## src/rtl/pipe_stage_reg.sv

```systemverilog
// pipe_stage_reg
//
// Pipeline stage register placed between two stages of the RISC-V core.
// Carries a control field and a payload behind a valid/ready handshake.
// With SKID=1 a second (skid) entry is added so that ready_o comes straight
// from a flop and no combinational path runs from ready_i to ready_o.
// With SKID=0 the stage is a single register and ready_o is combinational.
// A synchronous flush turns the stage into a bubble, and a saturating stall
// counter reports how many cycles a held beat waited on downstream.
//
// Handshake: a beat moves on a rising edge when its valid and ready are both
// high in that cycle. Upstream: accept = valid_i & ready_o. Downstream:
// emit = valid_o & ready_i. A producer holding valid may not retract it
// until the beat is taken, except that flush discards whatever is offered.
//
// Parameters
//   CTRL_W  control field width (masked to zero while the stage is empty)
//   DATA_W  payload width
//   SKID    1: skid entry and registered ready_o, 0: single register
//   CNT_W   stall counter width
//
// Ports
//   clk_i        clock, rising edge
//   rst_i        asynchronous reset, active low
//   valid_i      upstream offers a beat
//   ready_o      stage can take a beat this cycle
//   ctrl_i       upstream control field
//   data_i       upstream payload
//   valid_o      stage holds a beat for downstream
//   ready_i      downstream takes the beat
//   ctrl_o       control field, zero when valid_o is low
//   data_o       payload, keeps its last value when valid_o is low
//   flush_i      synchronous kill of every held beat
//   clr_cnt_i    synchronous clear of the stall counter
//   occ_o        number of held beats (0..2)
//   stall_cnt_o  saturating count of cycles with valid_o & ~ready_i
module pipe_stage_reg #(
  parameter int CTRL_W = 2,
  parameter int DATA_W = 69,
  parameter int SKID   = 1,
  parameter int CNT_W  = 16
) (
  input  logic              clk_i,
  input  logic              rst_i,
  input  logic              valid_i,
  output logic              ready_o,
  input  logic [CTRL_W-1:0] ctrl_i,
  input  logic [DATA_W-1:0] data_i,
  output logic              valid_o,
  input  logic              ready_i,
  output logic [CTRL_W-1:0] ctrl_o,
  output logic [DATA_W-1:0] data_o,
  input  logic              flush_i,
  input  logic              clr_cnt_i,
  output logic [1:0]        occ_o,
  output logic [CNT_W-1:0]  stall_cnt_o
);

  // Main entry: drives the outputs directly.
  logic              m_valid;
  logic [CTRL_W-1:0] m_ctrl;
  logic [DATA_W-1:0] m_data;

  // Skid entry: only real when SKID=1, tied off otherwise.
  logic              s_valid;
  logic [CTRL_W-1:0] s_ctrl;
  logic [DATA_W-1:0] s_data;

  logic accept;
  logic emit;

  assign emit   = m_valid & ready_i;
  assign accept = valid_i & ready_o;

  generate
    if (SKID != 0) begin : g_skid
      // ready_o is a pure flop output: the stage can always absorb one more
      // beat while the skid entry is free.
      assign ready_o = ~s_valid;

      always_ff @(posedge clk_i or negedge rst_i) begin
        if (!rst_i) begin
          m_valid <= 1'b0;
          m_ctrl  <= '0;
          m_data  <= '0;
          s_valid <= 1'b0;
          s_ctrl  <= '0;
          s_data  <= '0;
        end else if (flush_i) begin
          // Flush wins over everything; a beat offered now is dropped.
          m_valid <= 1'b0;
          m_ctrl  <= '0;
          s_valid <= 1'b0;
        end else if (!m_valid || emit) begin
          if (s_valid) begin
            // Oldest beat is in S: it moves up first to keep order.
            m_valid <= 1'b1;
            m_ctrl  <= s_ctrl;
            m_data  <= s_data;
            if (accept) begin
              s_ctrl <= ctrl_i;
              s_data <= data_i;
            end else begin
              s_valid <= 1'b0;
            end
          end else if (accept) begin
            m_valid <= 1'b1;
            m_ctrl  <= ctrl_i;
            m_data  <= data_i;
          end else begin
            m_valid <= 1'b0;
          end
        end else if (accept) begin
          // M is stuck downstream; the in-flight beat parks in S.
          s_valid <= 1'b1;
          s_ctrl  <= ctrl_i;
          s_data  <= data_i;
        end
      end
    end else begin : g_noskid
      // A full stage can still accept when its beat leaves this same cycle.
      assign ready_o = ~m_valid | ready_i;
      assign s_valid = 1'b0;
      assign s_ctrl  = '0;
      assign s_data  = '0;

      always_ff @(posedge clk_i or negedge rst_i) begin
        if (!rst_i) begin
          m_valid <= 1'b0;
          m_ctrl  <= '0;
          m_data  <= '0;
        end else if (flush_i) begin
          m_valid <= 1'b0;
          m_ctrl  <= '0;
        end else if (accept) begin
          m_valid <= 1'b1;
          m_ctrl  <= ctrl_i;
          m_data  <= data_i;
        end else if (emit) begin
          m_valid <= 1'b0;
        end
      end
    end
  endgenerate

  // Outputs. Only ctrl is masked: a bubble must never look like a live
  // control word, while the payload is don't-care and left unmasked.
  assign valid_o = m_valid;
  assign ctrl_o  = m_ctrl & {CTRL_W{m_valid}};
  assign data_o  = m_data;
  assign occ_o   = {1'b0, m_valid} + {1'b0, s_valid};

  // Stall counter: clear has priority, saturates instead of wrapping,
  // and is deliberately left alone by flush.
  logic [CNT_W-1:0] stall_cnt;

  always_ff @(posedge clk_i or negedge rst_i) begin
    if (!rst_i) begin
      stall_cnt <= '0;
    end else if (clr_cnt_i) begin
      stall_cnt <= '0;
    end else if (m_valid && !ready_i && (stall_cnt != {CNT_W{1'b1}})) begin
      stall_cnt <= stall_cnt + {{(CNT_W-1){1'b0}}, 1'b1};
    end
  end

  assign stall_cnt_o = stall_cnt;

endmodule

```

## config.mk

```make
export PLATFORM = asap7
export DESIGN_NAME = pipe_stage_reg
export DESIGN_NICKNAME = d
export VERILOG_FILES = /design/src/rtl/pipe_stage_reg.sv
export SDC_FILE = /design/constraint.sdc
export NUM_CORES = 1
export LEC_CHECK = 0
export ABC_AREA = 1
export ABC_CLOCK_PERIOD_IN_PS = 240
export BUFFER_PORTS_ARGS = -buffer_cell BUFx2_ASAP7_75t_R
export CAP_MARGIN = 20
export CORE_MARGIN = 1
export CORE_UTILIZATION = 50
export CORNER = BC
export CTS_CLUSTER_SIZE = 24
export DETAILED_ROUTE_END_ITERATION = 8
export HOLD_SLACK_MARGIN = 3.0
export MAX_ROUTING_LAYER = M5
export PLACE_DENSITY = 0.71
export SYNTH_ARGS = -nofsm -noshare
export SYNTH_HDL_FRONTEND = slang
export SYNTH_SLANG_ARGS = --single-unit
```

## constraint.sdc

```tcl
# times in ps, capacitances in fF
create_clock -name clk_i -period 240 [get_ports clk_i]
set_input_delay 12 -clock clk_i [delete_from_list [all_inputs] [get_ports clk_i]]
set_output_delay 12 -clock clk_i [all_outputs]
set_load 1 [all_outputs]
```

==> key figures, run 1 <==
Outcome
  – Status: completed

Finish
  – Sequential cell area: 60.7 sq um
  – Non-filler cells, final: 1596
  – Area of the multi-input gates: 50.2 sq um
  – Fill count: 1159
  – Fin nets: 1548
  – Area grow syn2layout: 42.1%
  – Final core utilization: 0.730
  – Fraction of layout cells with a size suffix above 1: 0.425
  – N_diodes: 0

Timing
  – Min cycle time layout: 230 ps
  – Headroom to the max-slew limit: 0.567
  – Fin Clk Skew: 4.15 ps
  – RSZ-0062 raised after global routing: no
  – Final Hold Fails: 0
  – Tcrit/Tclk final: 0.960
  – Pins Over Slew Limit: 0
  – Setup TNS Final: 0 ps
  – # setup viols final: 0
  – Fmax: 4340 MHz
  – Worst Max-Slew Pin Slew: 139 ps

Synthesis
  – Mapped Cells: 844
  – Yosys warning count: 1
  – Cell area after synthesis: 120 sq um
  – Most numerous cell in the Yosys netlist: NOR2x1
  – Avg Inst Size Synth: 0.142 sq um
  – Post-synth cell types: 26
  – Top_reg_cell synth: DFFASRHQNx1
  – Synth top area share: 0.507
  – Yosys reg bits: 160
  – Yosys top cell by area: DFFASRHQNx1
  – Seq/Total Area, Yosys: 0.507
  – FFs w/ async S/R, synth: 1.00
  – Synth top area cells: DFFASRHQNx1 51%, NOR2x1 12%, AO21x1 10%
  – Most instantiated cells after synthesis: 170 x NOR2x1, 160 x DFFASRHQNx1, 140 x AO21x1

Critical path
  – RR Endpoint: data_o[9]
  – Crit-path max FO: 49
  – Worst r2r src: s_valid
  – Crit-path cells: BUFx24 -> BUFx24 -> NOR2x1 -> AO21x1 -> AO21x1
  – Worst Path Arrival: 279 ps
  – Critical Path Max Stage Delay: 51 ps
  – Reg2Reg Setup Slack: 10 ps
  – Worst Setup Path Type: reg -> reg
  – Worst r2r path cells: 5
  – Crit-path slowest cell: DFFASRHQNx1
  – CP Capture Type: register
  – CP Launch Type: register
  – Req. time, crit path: 288 ps

Die
  – Chip Width: 17.5 um
  – Initial Utilization: 0.514
  – Die Ht: 17.5 um
  – Core Region: 233 sq um
  – Die Footprint: 305 sq um
  – # rows: 56
  – I/O pin count: 168

Drt
  – Avg WL per Cell: 1.63 um
  – First-pass iteration count of the detailed router: 4
  – Final ANT Viol Nets: 0
  – DR iter-0 viols: 195
  – Routed vias/inst: 5.98
  – Total wire length: 2600 um
  – Vias: 9550
  – Drc violations: 0

CTS
  – Inserted Clock Buffers: 17
  – CTS H-tree depth: 4
  – Sink Count: 160
  – TritonCTS clock tree: done
  – Clk buf depth: 2
  – Reg clk slew, reported paths: 13 ps
  – Root buffer cell: BUFx4
  – Worst-Skew Late Latency: 62 ps

Global routing
  – Global-route wire length before repair: 4080 um
  – Tot GR Track Use: 0.131
  – Grt ovf: 0
  – Vias in the first global route: 8934
  – Largest net degree at the start of global routing: 142

Power
  – Power Density: 18000 nW/um^2
  – Leak: 83.8 nW
  – Total power: 3.06 mW
  – Max VDD drop: 7.15 mV

Min path
  – Hold path cells: 6
  – Worst hold start: flush_i
  – Hold Crit Endpoint: m_ctrl[0]
  – Min-delay worst type: in -> reg

Placed design
  – Placed cell count: 1254
  – Detailed placement HPWL: 1600 um
  – GPL Wtd Cong: 0.571
  – PortBufs: 167

Run
  – Max Cap Viol: 0
-- report_power, final --
group	leakage [nW]	switching, mW	internal (mW)
logic	60.5	0.348	0.528
clock network	4.48	0.457	0.451
registers	18.9	0.168	1.11
-- placed cells by master, fill, tap and decap left out, types with 3 or more instances in the layout --
master	instances
BUFx10	16
NOR2x2	6
XOR2x2	9
INVx5	8
AO21x1	140
BUFx2	474
INVx1	98
NAND3x1	6
TIEHIx1	160
NAND2x1	93
AOI21x1	15
CKINVDCx6p67	3
NOR2x1	167
DFFASRHQNx1	160
OAI21x1	7
BUFx6f	8
OA21x2	73
BUFx3	17
AND2x2	4
-- kinds of logic after synthesis --
kind of cell,synth area share
simple gates,0.215
compound gates,0.191
flops,0.507
buf+inv,0.0737
xor+xnor,0.0121
other cells,0.000366
-- layout make-up --
cell class | instances | area share
clock buffer | 19 | 0.0207
clock inverter | 13 | 0.0148
inverter | 100 | 0.0261
multi-input combinational | 532 | 0.296
sequential | 160 | 0.357
tap | 112 | 0.0192
tie | 160 | 0.0412
timing repair buffer | 500 | 0.225
-- stage by stage --
| stage | area [sq um] | setup WS [ps] | hold WS [ps] |
|---|---|---|---|
| detailed placement | 140 | 22.8 | 24.9 |
| global route | 170 | 6.29 | 5.88 |
| finish | 170 | 9.69 | 6.56 |
| CTS | 165 | 5.28 | -2.78 |
| global placement | 140 | 26.2 | 25.1 |
| floorplan | 126 | 34.1 | -4.90 |
-- sequential cells by signal, indices dropped and copies added (netlist names) --
name	flops
stall_cnt_o	16
data_o	69
s_ctrl	2
s_data	69
m_ctrl	2
valid_o	1
s_valid	1
-- worst max-delay path by stage --
stage,startpoint,to,cells after the start
2_1_floorplan,stall_cnt_o[4],stall_cnt_o[14],7
3_3_place_gp,valid_o,s_data[48],6
3_5_place_dp,valid_o,s_data[49],6
4_1_cts,valid_o,s_data[50],7
5_1_grt,valid_o,s_data[50],7
6_report,s_valid,data_o[9],5
-- per-layer routing --
layer  global-route usage  routed length (um)
M2                  0.232                 945
M6                      -                   0
M5                 0.0297                  90
M3                  0.206                1320
M4                 0.0238                 242
M7                      -                   0
-- critical path: cells and delay by family (launching register included) --
kind            cells  cell delay [ps]
simple gates        1               17
buf+inv             2               60
compound gates      2               32
flops               1               51
-- repair_timing --
| action | in CTS | in global routing |
|---|---|---|
| hold endpoints to repair | 242 | 94 |
| hold buffers | 258 | 48 |
| setup endpoints to repair | 0 | 39 |
| resized for setup | 0 | 3 |
| setup buffers | 0 | 2 |
(Power assumes the default switching activity.)
==> run 2: changes to the inputs <==
- CORE_UTILIZATION: 50 -> 57
- PLACE_DENSITY: 0.71 -> 0.79
==> run 2 against run 1 <==
Effect of this change:
- wire length increased by 3.6%
- worst setup slack worse by 4.1 ps
- first-iteration DRC count rose by 5.1%
==> key figures, run 2 (same netlist as run 1, synthesis figures left out) <==
Power
  – Max VDD drop: 8.59 mV (+20%)
  – Switch share: 0.315 (-0.00239)
  – Leak: 82.0 nW (-2.2%)
  – Internal power: 2.12 mW (+1.7%)
  – Seq pwr share: 0.412 (-0.005)
  – Clock power share: 0.302 (+0.005)
  – Power Density: 18300 nW/um^2 (+1.8%)
  – Comb power frac: 0.285 (about the same)
  – Total power: 3.10 mW (+1.3%)
  – NetSw: 0.978 mW (+0.57%)

Finish
  – Fin nets: 1549 (+0.065%)
  – Area grow syn2layout: 41.4%
  – Most frequent cells in the layout: 473 x BUFx2, 169 x NOR2x1, 160 x DFFASRHQNx1, 160 x TIEHIx1, 140 x AO21x1
  – Most common cell after layout, fill and taps aside: BUFx2
  – Fraction of layout cells with a size suffix above 1: 0.424 (-0.000960)
  – N_diodes: 0 (unchanged)
  – Final core utilization: 0.819 (+0.0893)

Drt
  – M3 WL: 1400 um (+5.9%)
  – Vias: 9703 (+1.6%)
  – WL M4: 275 um (+14%)
  – DR iter-0 viols: 205 (+5.1%)
  – First-pass iteration count of the detailed router: 4 (unchanged)
  – Routed vias/inst: 6.10 (+1.9%)
  – Final ANT Viol Nets: 0 (unchanged)
  – Avg WL per Cell: 1.69 um (+3.9%)
  – DRT M2 WL: 915 um (-3.2%)
  – Drc violations: 0 (unchanged)
  – Total wire length: 2690 um (+3.6%)

Die
  – Die Footprint: 272 sq um (-11%)
  – Chip Width: 16.5 um (-5.6%)
  – # rows: 53 (-5.4%)
  – I/O pin count: 168 (unchanged)
  – Core Region: 206 sq um (-11%)
  – Die Ht: 16.5 um (-5.6%)
  – Initial Utilization: 0.579 (+0.0657)

Timing
  – Headroom to the max-slew limit: 0.471 (-0.0957)
  – PnR worst setup slack: 5.62 ps (-4.07 ps)
  – Worst Max-Slew Pin Slew: 169 ps (+30.6 ps)
  – Pins Over Slew Limit: 0 (unchanged)
  – # setup viols final: 0 (unchanged)
  – Tcrit/Tclk final: 0.977 (+0.0170)
  – Fmax: 4270 MHz (-1.7%)
  – Fin Clk Skew: 4.17 ps (+0.0252 ps)
  – Min cycle time layout: 234 ps (+4.07 ps)
  – Final Hold Fails: 0 (unchanged)
  – Setup TNS Final: 0 ps (unchanged)
  – RSZ-0062 raised after global routing: no

Critical path
  – Worst Path Arrival: 282 ps (+3 ps)
  – Worst Setup Path Type: reg -> reg
  – CP Capture Type: register
  – Worst r2r path cells: 7 (+2)
  – Crit-path max FO: 15 (-69%)
  – Req. time, crit path: 288 ps (about the same)
  – CP Launch Type: register

CTS
  – Clk buf depth: 2 (unchanged)
  – Post-CTS Setup Bufs: 0 (unchanged)
  – Root buffer cell: BUFx4
  – TritonCTS clock tree: done
  – Inserted Clock Buffers: 17 (unchanged)
  – Reg clk slew, reported paths: 16 ps (+3 ps)
  – Worst-Skew Late Latency: 63 ps (about the same)
  – Sink Count: 160 (unchanged)
  – CTS H-tree depth: 4 (unchanged)

Placed design
  – Detailed placement HPWL: 1610 um (+1.0%)
  – Pre-CTS setup slack: 26.2 ps (+3.39 ps)
  – GPL Wtd Cong: 0.618 (+8.1%)
  – PortBufs: 167 (unchanged)

Min path
  – Min-delay worst type: in -> reg
  – Hold path cells: 6 (unchanged)

Outcome
  – Status: completed

Global routing
  – Vias in the first global route: 8951 (+0.19%)
  – Tot GR Track Use: 0.152 (+0.0217)
  – Global-route wire length before repair: 4160 um (+2.0%)
  – Largest net degree at the start of global routing: 79 (-44%)
  – Grt ovf: 0 (unchanged)

Run
  – Max Cap Viol: 0 (unchanged)
[run 2: cell count changes in the layout (fill, tap and decap cells not counted), moves of 2 or more]
cell,change
NOR2x1,+2
CKINVDCx6p67,-2
NOR2x2,-2
BUFx24,-2
BUFx6f,+6
BUFx3,-4
INVx4,+2
[run 2: what timing repair did]
action,4_1_cts,5_1_grt
hold buffers,258,49
setup endpoints to repair,1,0
endpoints found under the hold margin,204,95
gates resized for setup,3,0
[run 2: critical path: stages, from the launching register on]
cell and delay (ps):
DFFASRHQNx1 50, NOR2x2 14, INVx1 15, OR4x2 57
BUFx3 35, NAND2x1 13, OA21x2 18, BUFx2 13
[run 2: layout make-up]
| cell class | instances | area, sq um |
|---|---|---|
| clock inverters | 13 | 2.20 |
| well taps | 106 | 3.09 |
| tie cells | 160 | 7.00 |
| inverters | 100 | 4.43 |
| flip-flops and latches | 160 | 60.7 |
| repair buffers | 501 | 37.8 |
| multi-input cells | 532 | 50.1 |
| fillers | 881 | 37.3 |
| clock buffers | 19 | 3.78 |
[run 2: worst paths after layout]
kind / startpoint / to / slack (ps)
min in group asynchronous: rst_i / s_data[18] / 12
hold reg to reg: stall_cnt_o[2] / stall_cnt_o[2] / 45
hold / removal: data_i[5] / data_o[5] / 8
setup reg to reg: valid_o / s_data[61] / 6
max in group asynchronous: rst_i / m_ctrl[0] / 154
setup / recovery: valid_o / s_data[61] / 6
[run 2: power by group through the flow]
| stage | clock network (mW) | logic (mW) | registers (mW) |
|---|---|---|---|
| 2_1_floorplan | 0 | 0.491 | 1.27 |
| 3_3_place_gp | 0 | 0.659 | 1.29 |
| 3_5_place_dp | 0 | 0.668 | 1.29 |
| 4_1_cts | 0.942 | 0.850 | 1.28 |
| 5_1_grt | 0.968 | 0.924 | 1.29 |
| 6_report | 0.937 | 0.884 | 1.28 |
[run 2: per-stage QoR]
step           cell area (sq um)  hold slack [ps]  instances
3_5_place_dp                 141             29.4       1252
6_report                     169             8.38       1591
3_3_place_gp                 141             29.3       1252
2_1_floorplan                126            -4.90       1003
4_1_cts                      165            -2.79       1542
5_1_grt                      169             4.57       1591
[run 2: routing by layer]
layer,part of all wire,up-vias,global-route usage
M3,0.52,631,0.242
M4,0.10,106,0.0322
M7,0,-,-
M6,0,0,-
M1,-,3743,-
M5,0.039,0,0.0299
M2,0.34,5223,0.269
==> run 3: changes to the inputs <==
- ABC_AREA: 1 -> 0
- CORE_UTILIZATION: 57 -> 58
- CTS_BUF_LIST: default -> BUFx4_ASAP7_75t_R
- PLACE_DENSITY: 0.79 -> 0.81
- SKIP_CTS_REPAIR_TIMING: default -> 1
==> run 3 against run 2 <==
Effect of this change:
- the flow now finishes with violations (hold timing)
- sequential power grew 4%
- clock power is 36% lower
- clock skew decreased by 0.068 ps
- synthesized cell count shrank 14%
- total power down 11%
- highest routed layer unchanged
==> key figures, run 3 <==
Outcome
  – Status: finished, violations left
  – Failing checks: hold timing

Die
  – Core Region: 190 sq um (-7.7%)
  – I/O pin count: 168 (unchanged)
  – Initial Utilization: 0.585 (+0.00524)
  – Chip Width: 15.9 um (-3.8%)
  – # rows: 51 (-3.8%)
  – Die Ht: 15.9 um (-3.8%)
  – Die Footprint: 251 sq um (-7.5%)

Drt
  – Routed vias/inst: 6.31 (+3.5%)
  – Total wire length: 2350 um (-13%)
  – Drc violations: 0 (unchanged)
  – DR iter-0 viols: 182 (-11%)
  – Final ANT Viol Nets: 0 (unchanged)
  – First-pass iteration count of the detailed router: 4 (unchanged)
  – Avg WL per Cell: 1.69 um (-0.40%)
  – Vias: 8809 (-9.2%)

Synthesis
  – Top_reg_cell synth: DFFASRHQNx1
  – Synth top area cells: DFFASRHQNx1 55%, OA211x2 8.1%, AOI21x1 7.4%
  – Yosys warning count: 1 (unchanged)
  – FFs w/ async S/R, synth: 1.00 (unchanged)
  – Seq/Total Area, Yosys: 0.545 (+0.0376)
  – Synth top area share: 0.545 (+0.0376)
  – Post-synth cell types: 26 (unchanged)
  – Most numerous cell in the Yosys netlist: DFFASRHQNx1
  – Yosys reg bits: 160 (unchanged)
  – Yosys top cell by area: DFFASRHQNx1
  – Cell area after synthesis: 111 sq um (-6.9%)
  – Avg Inst Size Synth: 0.153 sq um (+8.2%)
  – Mapped Cells: 726 (-14%)
  – Most instantiated cells after synthesis: 160 x DFFASRHQNx1, 89 x INVx1, 80 x NOR2x1

Critical path
  – Worst Setup Path Type: reg -> reg
  – Worst Path Arrival: 272 ps (-10 ps)
  – CP Capture Type: register
  – Req. time, crit path: 282 ps (-6 ps)
  – Crit-path max FO: 74 (+59)
  – CP Launch Type: register

Global routing
  – Tot GR Track Use: 0.135 (-0.0177)
  – Grt ovf: 0 (unchanged)
  – Vias in the first global route: 7122 (-20%)
  – Global-route wire length before repair: 3370 um (-19%)
  – Largest net degree at the start of global routing: 74 (-6.3%)

Power
  – Leak: 73.8 nW (-10%)
  – Power Density: 18100 nW/um^2 (-1.3%)
  – Max VDD drop: 6.65 mV (-23%)
  – Total power: 2.76 mW (-11%)

Placed design
  – Cell Area, Placed: 133 sq um (-5.6%)
  – GPL Wtd Cong: 0.577 (-6.6%)
  – Detailed placement HPWL: 1510 um (-6.4%)
  – PortBufs: 167 (unchanged)

Timing
  – Tcrit/Tclk final: 0.959 (-0.0175)
  – Pins Over Slew Limit: 0 (unchanged)
  – Final Hold Fails: 5 (+5)
  – Min cycle time layout: 230 ps (-4.20 ps)
  – Headroom to the max-slew limit: 0.598 (+0.127)
  – Fmax: 4340 MHz (+1.8%)
  – Fin Hold WS: -8.30 ps (-16.7 ps)
  – # setup viols final: 0 (unchanged)
  – Fin Clk Skew: 4.10 ps (-0.0682 ps)
  – Worst Max-Slew Pin Slew: 129 ps (-40.6 ps)

CTS
  – Reg clk slew, reported paths: 20 ps (+3 ps)
  – TritonCTS clock tree: done
  – Worst-Skew Late Latency: 57 ps (-6 ps)
  – Inserted Clock Buffers: 17 (unchanged)
  – Root buffer cell: BUFx4
  – CTS H-tree depth: 4 (unchanged)
  – Clk buf depth: 2 (unchanged)
  – Sink Count: 160 (unchanged)

Run
  – Max Cap Viol: 0 (unchanged)

Min path
  – Min-delay worst type: in -> reg

Finish
  – Fin nets: 1357 (-12%)
  – Final core utilization: 0.802 (-0.0168)
  – Final Cell Area: 153 sq um (-9.6%)
  – Area grow syn2layout: 37.3%
  – Fraction of layout cells with a size suffix above 1: 0.432 (+0.00731)
  – Most common cell after layout, fill and taps aside: BUFx2
  – Most frequent cells in the layout: 399 x BUFx2, 160 x DFFASRHQNx1, 160 x TIEHIx1, 89 x INVx1, 80 x NOR2x1
  – N_diodes: 0 (unchanged)
==> run 3: kinds of logic after synthesis <==
logic type | after synthesis | synth area share
buf+inv | 141 | 0.0719
other cells | 1 | 0.000393
simple gates | 182 | 0.146
flops | 160 | 0.545
xor+xnor | 4 | 0.00590
compound gates | 238 | 0.231
==> run 3: path summary, 6_finish.rpt <==
check	startpoint	to	slack [ps]	cells after the start
worst min-delay path	ready_i	stall_cnt_o[13]	-8	5
worst min register to register	data_o[63]	data_o[63]	39	1
worst max-delay path	s_valid	s_data[47]	10	6
min in group asynchronous	rst_i	s_data[5]	8	5
max in group asynchronous	rst_i	stall_cnt_o[12]	191	5
worst max register to register	s_valid	s_data[47]	10	6
==> run 3: power by group <==
group	switching, mW	internal, mW
Sequential	0.167	1.16
Clock	0.374	0.230
Combinational	0.347	0.485
==> run 3: per-stage QoR <==
| step | cells | worst slack, ps | TNS, ps | hold WS, ps |
|---|---|---|---|---|
| 3_5_place_dp | 1131 | 22.5 | 0 | 24.0 |
| 5_1_grt | 1395 | -1.10 | -1.79 | -11.0 |
| 3_3_place_gp | 1131 | 23.0 | 0 | 23.6 |
| 2_1_floorplan | 885 | 9.69 | 0 | -4.90 |
| 6_report | 1395 | 9.82 | 0 | -8.30 |
| 4_1_cts | 1163 | -11.2 | -11.2 | -37.9 |
==> run 3: area by class of cell <==
cell class	count	area, sq um
well taps	102	2.97
flip-flops and latches	160	60.7
multi-input cells	424	42.7
repair buffers	428	32.4
clock inverters	12	1.05
inverters	89	3.89
tie cells	160	7.00
clock buffers	20	2.04
fillers	882	37.6
==> run 3: metal layers <==
metal	global-route usage	vias to the layer above	wire length [um]
M7	-	-	0
M6	-	0	0
M1	-	3343	-
M3	0.201	613	1220
M2	0.240	4751	785
M5	0.0410	0	99
M4	0.0299	102	245
==> run 3: worst max-delay path: stages, from the launching register on <==
cell,delay (ps)
DFFASRHQNx1,48
BUFx6f,37
AND3x4,52
BUFx6f,29
NOR2x1,10
AO21x1,12
BUFx2,13
